[config.mk]
export PLATFORM = ihp-sg13g2
export DESIGN_NAME = clefia_con_gen
export DESIGN_NICKNAME = d
export VERILOG_FILES = /design/src/rtl/clefia_pkg.sv /design/src/rtl/clefia_con_lane.sv /design/src/rtl/clefia_con_gen.sv
export SDC_FILE = /design/constraint.sdc
export NUM_CORES = 1
export LEC_CHECK = 0
export BUFFER_PORTS_ARGS = -buffer_cell sg13g2_buf_2
export CORE_MARGIN = 25
export CORE_UTILIZATION = 50
export DETAILED_ROUTE_END_ITERATION = 6
export PLACE_DENSITY = 0.78
export SETUP_SLACK_MARGIN = 0.4
export SLEW_MARGIN = 20
export SYNTH_ARGS = -nofsm -noshare
export SYNTH_HDL_FRONTEND = slang
export SYNTH_SLANG_ARGS = --single-unit
[constraint.sdc]
create_clock -name clk -period 1.36 [get_ports clk]
set_input_delay 0.068 -clock clk [delete_from_list [all_inputs] [get_ports clk]]
set_output_delay 0.068 -clock clk [all_outputs]
set_load 0.01 [all_outputs]
[src/rtl/clefia_pkg.sv]
// Shared definitions for the CLEFIA key-schedule constant generator.
// Holds the key-length encoding, FSM state type, default P/Q constants and
// initial T values, per-key-length word counts, and the two pure functions
// that define a constant word and the GF(2^16) x^-1 step.
package clefia_pkg;

  typedef enum logic [1:0] {
    KL_128 = 2'd0,
    KL_192 = 2'd1,
    KL_256 = 2'd2,
    KL_BAD = 2'd3
  } key_len_e;

  typedef enum logic {
    S_IDLE = 1'b0,
    S_RUN  = 1'b1
  } state_e;

  localparam logic [15:0] P_DEF     = 16'hB7E1;
  localparam logic [15:0] Q_DEF     = 16'h243F;
  localparam logic [15:0] IV128_DEF = 16'h428A;
  localparam logic [15:0] IV192_DEF = 16'h7137;
  localparam logic [15:0] IV256_DEF = 16'hB5C0;

  localparam logic [5:0] WORDS_128 = 6'd30;
  localparam logic [5:0] WORDS_192 = 6'd42;
  localparam logic [5:0] WORDS_256 = 6'd46;

  // Multiply by x^-1 modulo z^16+z^15+z^13+z^11+z^5+z^4+1.
  function automatic logic [15:0] mulinv(input logic [15:0] t);
    return t[0] ? ((t >> 1) ^ 16'hD418) : (t >> 1);
  endfunction

  // Two 32-bit CON values packed MSB first: {CON_2j, CON_2j+1}.
  function automatic logic [63:0] con_word(input logic [15:0] t,
                                           input logic [15:0] p = P_DEF,
                                           input logic [15:0] q = Q_DEF);
    return {t ^ p, {~t[14:0], ~t[15]}, ~t ^ q, {t[7:0], t[15:8]}};
  endfunction

  function automatic logic [5:0] word_count(input key_len_e kl);
    case (kl)
      KL_192:  return WORDS_192;
      KL_256:  return WORDS_256;
      default: return WORDS_128;
    endcase
  endfunction

endpackage

[src/rtl/clefia_con_lane.sv]
// One combinational lane of the constant generator.
// Ports: t (current 16-bit T), word (64-bit constant word for t),
//        next_t (T for the following word index).
module clefia_con_lane
  import clefia_pkg::*;
#(
  parameter logic [15:0] P_CONST = P_DEF,
  parameter logic [15:0] Q_CONST = Q_DEF
) (
  input  logic [15:0] t,
  output logic [63:0] word,
  output logic [15:0] next_t
);

  assign word   = con_word(t, P_CONST, Q_CONST);
  assign next_t = mulinv(t);

endmodule

[src/rtl/clefia_con_gen.sv]
// Streams CLEFIA key-schedule constants (30/42/46 words for 128/192/256-bit
// keys) over valid/ready, LANES words per beat, computing T on the fly.
// Ports: clk, rst (sync, active-high); start/key_len request a sequence;
//        busy while running; err pulses on an illegal key_len;
//        con_valid/con_ready handshake; con (LANES x 64-bit words, lane 0
//        lowest); con_idx word index of lane 0; con_last on the final beat.
module clefia_con_gen
  import clefia_pkg::*;
#(
  parameter int          LANES   = 1,
  parameter logic [15:0] P_CONST = P_DEF,
  parameter logic [15:0] Q_CONST = Q_DEF,
  parameter logic [15:0] IV128   = IV128_DEF,
  parameter logic [15:0] IV192   = IV192_DEF,
  parameter logic [15:0] IV256   = IV256_DEF
) (
  input  logic                  clk,
  input  logic                  rst,
  input  logic                  start,
  input  logic [1:0]            key_len,
  output logic                  busy,
  output logic                  err,
  output logic                  con_valid,
  input  logic                  con_ready,
  output logic [64*LANES-1:0]   con,
  output logic [5:0]            con_idx,
  output logic                  con_last
);

  state_e      state;
  logic [15:0] t_q;
  logic [5:0]  idx;
  logic [5:0]  n;
  logic [15:0] iv_sel;

  // T for each lane; t_chain[LANES] is T after a full beat.
  logic [15:0] t_chain [LANES+1];
  logic [63:0] words   [LANES];

  assign t_chain[0] = t_q;

  for (genvar k = 0; k < LANES; k++) begin : g_lane
    clefia_con_lane #(
      .P_CONST (P_CONST),
      .Q_CONST (Q_CONST)
    ) u_lane (
      .t      (t_chain[k]),
      .word   (words[k]),
      .next_t (t_chain[k+1])
    );
    assign con[64*k +: 64] = con_valid ? words[k] : 64'd0;
  end

  // NOTE: every signal written in always_comb gets a default first so no
  // path can leave it unassigned and infer a latch.
  always_comb begin
    iv_sel = IV128;
    case (key_len_e'(key_len))
      KL_192:  iv_sel = IV192;
      KL_256:  iv_sel = IV256;
      default: iv_sel = IV128;
    endcase
  end

  assign busy      = (state == S_RUN);
  assign con_valid = busy;
  assign con_idx   = con_valid ? idx : 6'd0;
  // 7-bit compare so idx + LANES cannot wrap before the comparison.
  assign con_last  = con_valid && (({1'b0, idx} + 7'(LANES)) == {1'b0, n});

  // NOTE: sequential state uses non-blocking assignments so every register
  // samples pre-edge values regardless of statement order.
  always_ff @(posedge clk) begin
    if (rst) begin
      state <= S_IDLE;
      t_q   <= 16'd0;
      idx   <= 6'd0;
      n     <= 6'd0;
      err   <= 1'b0;
    end else begin
      err <= 1'b0;
      case (state)
        S_IDLE: begin
          if (start) begin
            if (key_len_e'(key_len) == KL_BAD) begin
              err <= 1'b1;
            end else begin
              t_q   <= iv_sel;
              idx   <= 6'd0;
              n     <= word_count(key_len_e'(key_len));
              state <= S_RUN;
            end
          end
        end
        S_RUN: begin
          // start is deliberately ignored here, including on the last beat.
          if (con_ready) begin
            t_q <= t_chain[LANES];
            idx <= idx + 6'(LANES);
            if (con_last) state <= S_IDLE;
          end
        end
        default: state <= S_IDLE;
      endcase
    end
  end

endmodule

# --- After elaboration in Yosys (flattened, before gate mapping) ---
# Index checks and enable logic that the tools add are counted.
op_classes:
  add_sub_neg: 2
  eq_ne: 7
  n_mux: 19
  bitwise_logic: 9
  reduce_logical: 4
ops:
  columns: ["cell", "count"]
  rows:
  - ["two-way mux 16 bit", 4]
  - ["two-way mux 64 bit", 1]
  - ["case mux 16 bit (2 select lines)", 2]
  - ["two-way mux 6 bit", 4]
  - ["case mux 6 bit (2 select lines)", 2]
  - ["inverter 16 bit", 1]
  - ["inverter 15 bit", 1]
  - ["inverter 10 bit", 1]
  - ["inverter 8 bit", 1]
  - ["adder 6 x 1 -> 7 bit, second input constant", 1]
  - ["equality test 7 x 6 -> 1 bit", 1]
  - ["adder 6 x 1 -> 6 bit, second input constant", 1]
  - ["inequality test 2 bit, second input constant", 3]
  - ["inverter 5 -> 6 bit", 1]
  - ["AND reduction 3 bit", 2]
  - ["two-way mux 1 bit", 5]
  - ["equality test 2 bit, second input constant", 2]
  - ["inverter 1 bit", 4]
  - ["OR reduction 3 bit", 1]
  - ["equality test 2 x 1 -> 1 bit, second input constant", 1]
  - ["case mux 1 bit (2 select lines)", 1]
  - ["logical AND 1 bit", 1]
word_totals:
  reg_bits: 30
  in_bits: 6
  output_inout_bits: 74
  elab_cells: 46

# --- Depth between registers and ports, before layout ---
# Gate-level depths: netlist of run 1.
logic_depth:
  ltp_word: 6
  ltp_mapped: 7
  ltp_nobuf: 5

# --- Cells and area by module ---
# From an unflattened synthesis of run 1, not the netlist that was laid out.
unflattened:
  cells_unflattened: 331
  area_unflattened_um2: 4024.1
modules_own_cells:
  columns: ["module", "n_inst", "cells_per_inst", "area_each_um2", "seq_area_each_um2"]
  rows:
  - ["clefia_con_gen", 1, 250, 3412.7, 1371.7]
  - ["clefia_con_lane", 1, 81, 611.5, 0.0]

# --- Worst setup path before layout of run 1 ---
# OpenSTA, ideal clock, no wires.
synth_path:
  path_kind: "reg-to-reg"
  startpoint: "register state, in the netlist busy"
  endpoint: "register idx[5]"
  setup_time_ns: 0.122
  t_arrival_ns: 0.872
  t_required_ns: 1.238
  path_slack_ns: 0.366
  stages_incl_launch_ff: 7
  path_buffers: 1
  period_less_slack_ns: 0.994
  cell_sequence: "dfrbpq_1 > buf_8 > and2_2 > nand4_1 > or2_1 > mux2_1 > nor2_1"
synth_between:
  elab_chain_len: 3
  word_cells_on_any_way: 6
  classes_between: "3 x eq/ne; 1 x mux; 1 x bitwise; 1 x reduce/logical"
synth_rtl:
  columns: ["item", "line_no", "rtl"]
  rows:
  - ["start, declared", "clefia_con_gen.sv:30", "state_e state;"]
  - ["start signal, assigned", "clefia_con_gen.sv:75", "state <= S_IDLE;"]
  - ["start signal, assigned", "clefia_con_gen.sv:91", "state <= S_RUN;"]
  - ["start signal, assigned", "clefia_con_gen.sv:100", "if (con_last) state <= S_IDLE;"]
  - ["inverter 1 bit (no line)", null, null]
  - ["inequality test 2 bit (no line)", null, null]
  - ["AND reduction 3 bit (no line)", null, null]
  - ["end signal, assigned", "clefia_con_gen.sv:99", "idx <= idx + 6'(LANES);"]
  - ["end, declared", "clefia_con_gen.sv:32", "logic [5:0] idx;"]
# Parallel ways exist; a longest one is shown, timed or not.
# A chain may end at the register's enable or synchronous reset.

# --- Worst setup path after layout of run 1 ---
layout_path:
  startpoint: "register idx[3]"
  endpoint: "output port con_last"
layout_between:
  elab_chain_len: 3
layout_rtl:
  columns: ["item", "line_no", "rtl"]
  rows:
  - ["adder 6 x 1 -> 7 bit", "clefia_con_gen.sv:69", "assign con_last = con_valid && (({1'b0, idx} + 7'(LANES)) == {1'b0, n});"]
  - ["equality test 7 x 6 -> 1 bit", "clefia_con_gen.sv:69", null]
  - ["logical AND 1 bit", "clefia_con_gen.sv:69", null]
  - ["end, declared", "clefia_con_gen.sv:27", "output logic con_last"]
# Every way passes these cells.

==> metrics.txt, run 1 <==
status complete, no violations; GRT overflow 0; Worst slew margin between 90% and 100%; Area after DPL about 4000 sq um; worst vdd ir 4707 uV; Yosys Warn Count 1; Max Slew Vio Count 0; share of cells above drive strength 1 47.99%; Critical Path AT roughly 1.1 ns; Final Setup Violations 0; DR vias 2152; Netlist cell types 31; overall die width around 130 um; syn avg cell area 13.45 sq um; max-fanout violation count 0; Synth Cell Area 3268 sq um; number of tapcells 0; antenna violations before repair 0; most frequent cells in the layout buf_2 (79), buf_1 (33), tiehi (28); Final Hold Violating Endpoints 0; Largest stage delay, worst path 0.20 ns; power per cell area between 400 and 500 nW/um^2; CP max stage cell dfrbpq_2; fill cell count 210; row count 21; data required time of the critical path 1.29 ns; largest net degree at the start of global routing 9; total power about 2.1 mW; Period minus WS final 1.165 ns; unrepaired setup endpoints after global routing yes; source of the critical timing path idx[3]; initial drt markers 183; antenna-violating nets left 0; register area 1381 sq um; worst skew pair latency 0.20 ns; Setup Skew 0.004866 ns; Detail Placement HPWL 6.704 mm; area of the multi-input gates about 1700 sq um; clock tree sinks 28; Least-Margin Pin Slew 0.2116 ns; max frequency 0.8583 GHz; max-cap viol count 0; DIE HEIGHT 130.8 um; worst r2r src busy; Final period util between 80 and 90%; clock transition at the registers of the reported paths 0.05 ns; gpl congestion 0.5564; min-delay src rst; crit-path most repeated cell buf_2; Initial Utilization a little over 50%; vias in the first global route ~1900; die area 17120 sq um; worst-path fanout max 4; clock tree from TritonCTS done; Worst setup EP type primary output; aggregate global-route resource usage 6.891%; Avg WL per Cell 29.18 um; CP startpoint kind flip-flop; HP Class input port to flip-flop; TNS Setup 0 ns; kind of critical path flip-flop to primary output; number of synthesized register bits 28; first-pass GRT wire length ~13 mm; cells after synthesis 243; register area share after synthesis 41.98%; Routed Wire Length roughly 11 mm; design area 5347 sq um; cts bufs inserted 5; Final Core Density about 84%; Layout Nets approximately 380; Area growth syn-to-layout 63.63%; CTS root buf buf_4; antenna diode count 0; H-tree Lvls 2; ys flop type dfrbpq_1; most common cell after layout, fill and taps aside buf_2; CTS max path bufs 2; Post-route DRC 0; P_leak 126.7 nW; cell breakdown of the critical path nand4_1, buf_2, mux2_1, o21ai_1, and2_1, buf_2; Top Ports 80; vias per cell 5.769; port bufs 79; Core Box Area ~6400 sq um; Pre-Repair DR Iteration Count 4
-- repair_timing --
| action | CTS | global route |
|---|---|---|
| endpoints found under the hold margin | 0 | 0 |
| hold buffers | 0 | 0 |
| endpoints found under the setup margin | 83 | 88 |
| setup buffers | 23 | 22 |
| resized for setup | 44 | 85 |
| pin swaps | 8 | 26 |
-- metrics by stage --
step	setup slack (ns)	instances	hold WS [ns]
after floorplan	0.3694	270	0.1710
after global placement	0.2481	323	0.2416
after detailed placement	0.1944	323	0.2472
after CTS	0.2373	351	0.03200
after global routing	0.1288	373	0.04541
final	0.1949	373	0.04975
-- path summary, 6_finish.rpt --
path	end	cells past startpoint	slack, ns
setup reg to reg	t_q[12]	8	0.26
hold reg to reg	n[3]	2	0.33
hold / removal	t_q[1]	2	0.05
setup / recovery	con_last	6	0.19
-- registers in the layout, indices dropped and copies added (netlist names) --
register  count
idx           6
n             4
busy          1
err           1
t_q          16
-- cells in the mapped netlist (2+ instances only) --
library cell | count | share of area, %
buf_8 | 2 | 1.4
a21oi_1 | 20 | 5.6
xor2_1 | 2 | 0.89
nor2b_1 | 5 | 1.4
nand4_1 | 3 | 1.0
nand2_1 | 16 | 3.6
inv_1 | 7 | 1.2
mux2_1 | 3 | 1.7
a221oi_1 | 5 | 2.2
nor3_1 | 18 | 5.0
buf_1 | 42 | 9.3
xnor2_1 | 2 | 0.89
or2_1 | 3 | 0.83
and2_1 | 22 | 6.1
nand3_1 | 4 | 1.1
dfrbpq_1 | 28 | 42
nand2b_1 | 5 | 1.4
nor2_1 | 41 | 9.1
o21ai_1 | 3 | 0.83
-- final cells by class --
class	instances	share of cell area [%]
Timing Repair Buffer	143	35.46
Multi-Input combinational cell	162	32.27
Sequential cell	28	25.82
Tie cell	28	3.800
Clock buffer	5	1.357
Inverter	7	1.289
-- where the power goes --
part / internal, mW / switching (mW) / total (mW)
clock network: 0.136 / 0.182 / 0.318
logic: 0.320 / 0.287 / 0.607
registers: 1.18 / 0.0389 / 1.22
-- critical path, delay by kind of cell (launching register included) --
family                 cells  cell delay, ns
AND/OR/NAND/NOR            2            0.24
buffers and inverters      2            0.21
multiplexers               1            0.13
flip-flops                 1            0.20
AO/OA/AOI/OAI              1            0.12
-- cell families (layout without fill, tap and decap cells) --
logic type                after synthesis  count (layout)  share of synthesized area (%)
buffers and inverters                  52             155                          12.22
xor gates and xnor gates                4               4                          1.777
DFF                                    28              28                          41.98
and+or+nand+nor                       123             123                          31.76
other                                   1              28                         0.2221
AOI/OAI and AO/OA                      31              31                          9.771
muxes                                   4               4                          2.277
-- metal layers --
layer / global-route usage [%] / up-vias / share of wire, % / routed length (um)
Metal5: 0 / - / 0.25 / 27
Metal4: 0 / 3 / 7.1 / 772
Metal3: 10.30 / 113 / 39 / 4193
Metal2: 18.18 / 1016 / 54 / 5890
Metal1: - / 1020 / - / -
No activity file was read; power rests on OpenSTA's default activity.
==> run 2: changes to the inputs <==
RECOVER_POWER = 50   (was default)
==> run 2 against run 1 <==
Compared with the run above: combinational power down 0.7%; largest power group unchanged; critical endpoint is now t_q[12]; setup slack got worse by 0.061 ns; worst hold slack gained 0.0029 ns; critical path depth is 3 higher; wire length fell by 0.17%; critical path type is now flip-flop to flip-flop; first-iteration DRC count grew 22%.
==> metrics.txt, run 2 (synthesis gave the netlist of run 1 again) <==
Reg with most FFs t_q (unchanged); Max Slew Vio Count 0 (unchanged); Routed Wire Length 10.87 mm (was 10.88 mm); Setup Skew 0.005762 ns (was 0.004866 ns); aggregate global-route resource usage 6.891% (unchanged); Largest stage delay, worst path 0.21 ns (was 0.20 ns); Final Setup Violations 0 (unchanged); crit path buf inv count 6 (was 2); clock transition at the registers of the reported paths 0.05 ns (about the same); Metal2 usage 18.18% (unchanged); max-cap viol count 0 (unchanged); initial drt markers 223 (was 183); worst skew pair latency 0.21 ns (was 0.20 ns); max-fanout violation count 0 (unchanged); Setup WS pre-CTS 0.1944 ns (unchanged); row count 21 (unchanged); kind of critical path flip-flop to flip-flop (was flip-flop to primary output); clock tree sinks 28 (unchanged); Critical Path AT 1.30 ns (was 1.10 ns); Detail Placement HPWL 6.704 mm (unchanged); clock tree from TritonCTS done (unchanged); first-pass GRT wire length 13.27 mm (unchanged); Least-Margin Pin Slew 0.2110 ns (was 0.2116 ns); port bufs 79 (unchanged); DR vias 2169 (was 2152); cell breakdown of the critical path buf_1, buf_8, buf_16, buf_16, buf_16, buf_2, a221oi_1, a21oi_1, nor2_1 (was nand4_1, buf_2, mux2_1, o21ai_1, and2_1, buf_2); design area 5323 sq um (was 5347 sq um); CP startpoint kind flip-flop (unchanged); Area after DPL 3957 sq um (unchanged); Pre-Repair DR Iteration Count 4 (unchanged); total power 2.138 mW (was 2.143 mW); power per cell area 401.7 nW/um^2 (was 400.9 nW/um^2); Final period util 90.15% (was 85.67%); HP Class input port to flip-flop (unchanged); CTS root buf buf_4 (unchanged); worst setup slack after layout 0.1339 ns (was 0.1949 ns); GR peak layer Metal2 (unchanged); max reg flops 16 (unchanged); Top Ports 80 (unchanged); largest net degree at the start of global routing 9 (unchanged); crit-path most repeated cell buf_16 (was buf_2); Final Non-Filler Cells 373 (unchanged); family with the most delay on the worst path buffers and inverters (was simple AND/OR/NAND/NOR gates); unrepaired setup endpoints after global routing yes (unchanged); min-delay src rst (unchanged); Period minus WS final 1.226 ns (was 1.165 ns); status complete, no violations (unchanged); data required time of the critical path 1.43 ns (was 1.29 ns); CP max stage cell dfrbpq_1 (was dfrbpq_2); worst-path fanout max 6 (was 4); TNS Setup 0 ns (unchanged); CTS max path bufs 2 (unchanged); H-tree Lvls 2 (unchanged); Worst slew margin 91.59% (was 91.56%); Core Box Area 6363 sq um (unchanged); worst r2r src busy (unchanged); Post-route DRC 0 (unchanged); antenna-violating nets left 0 (unchanged); worst vdd ir 4711 uV (was 4707 uV); gpl congestion 0.5564 (unchanged); Avg WL per Cell 29.13 um (was 29.18 um); overall die width 130.8 um (unchanged); Area growth syn-to-layout 62.91% (was 63.63%); placed cells 323 (unchanged); number of tapcells 0 (unchanged); Final Hold Violating Endpoints 0 (unchanged); cts bufs inserted 5 (unchanged); DIE HEIGHT 130.8 um (unchanged); global routing usage on Metal4 0% (unchanged); most frequent cells in the layout buf_2 (76), buf_1 (37), tiehi (28) (was buf_2 (79), buf_1 (33), tiehi (28)); vias per cell 5.815 (was 5.769); share of cells above drive strength 1 46.65% (was 47.99%); Layout Nets 381 (unchanged); P_leak 126.6 nW (was 126.7 nW); Worst setup EP type flip-flop (was primary output); most common cell after layout, fill and taps aside buf_2 (unchanged); vias in the first global route 1893 (unchanged); source of the critical timing path busy (was idx[3]); antenna diode count 0 (unchanged); biggest regs t_q: 16 flops, idx: 6 flops, n: 4 flops (unchanged); # hold bufs at CTS 0 (unchanged); Metal3 Usage GRT 10.30% (unchanged); GRT overflow 0 (unchanged); antenna violations before repair 0 (unchanged); max frequency 0.8156 GHz (was 0.8583 GHz); die area 17120 sq um (unchanged); Initial Utilization 51.35% (unchanged)
==> run 2: cell count changes in the layout (fill, tap and decap cells not counted) <==
cell	delta
dfrbpq_2	-1
dfrbpq_1	+1
buf_2	-3
buf_8	-1
buf_1	+4
==> run 2: layout make-up <==
| type | count | area (sq um) |
|---|---|---|
| tie cells | 28 | 203.2 |
| clock buffers | 5 | 72.58 |
| repair buffers | 143 | 1874 |
| flip-flops and latches | 28 | 1379 |
| multi-input cells | 162 | 1725 |
| fillers | 215 | 1040 |
| inverters | 7 | 68.95 |
==> run 2: worst paths after layout <==
check / endpoint / slack [ns] / cells past startpoint
worst max-delay path: t_q[12] / 0.13 / 9
worst min-delay path: t_q[1] / 0.05 / 2
worst max register to register: t_q[12] / 0.13 / 9
worst min register to register: n[5] / 0.32 / 2
==> run 2: what timing repair did <==
action | CTS | global route
setup buffers | 23 | 22
pin swaps | 8 | 26
hold endpoints to repair | 0 | 0
endpoints found under the setup margin | 83 | 88
resized for setup | 44 | 85
==> run 2: layer usage <==
layer | routed length, um | up-vias
Metal5 | 0 | -
Metal4 | 870 | 0
Metal3 | 4243 | 121
Metal2 | 5752 | 1029
Metal1 | - | 1019
==> run 2: report_power, final <==
group | switching (mW) | internal, mW
registers | 0.0390 | 1.18
clock network | 0.183 | 0.136
logic | 0.287 | 0.316
==> run 2: worst reg2reg max path: cells and delay by family, from the launching register on <==
family	cells	stage delay, ns
compound gates	2	0.22
buf+inv	6	0.58
flops	1	0.21
simple gates	1	0.09
==> run 2: stage by stage <==
step / hold slack (ns) / util [%]
global route: 0.04541 / 83.66
floorplan: 0.1710 / -
global placement: 0.2416 / 62.19
CTS: 0.03200 / 70.57
finish: 0.05268 / 83.66
detailed placement: 0.2472 / 62.19
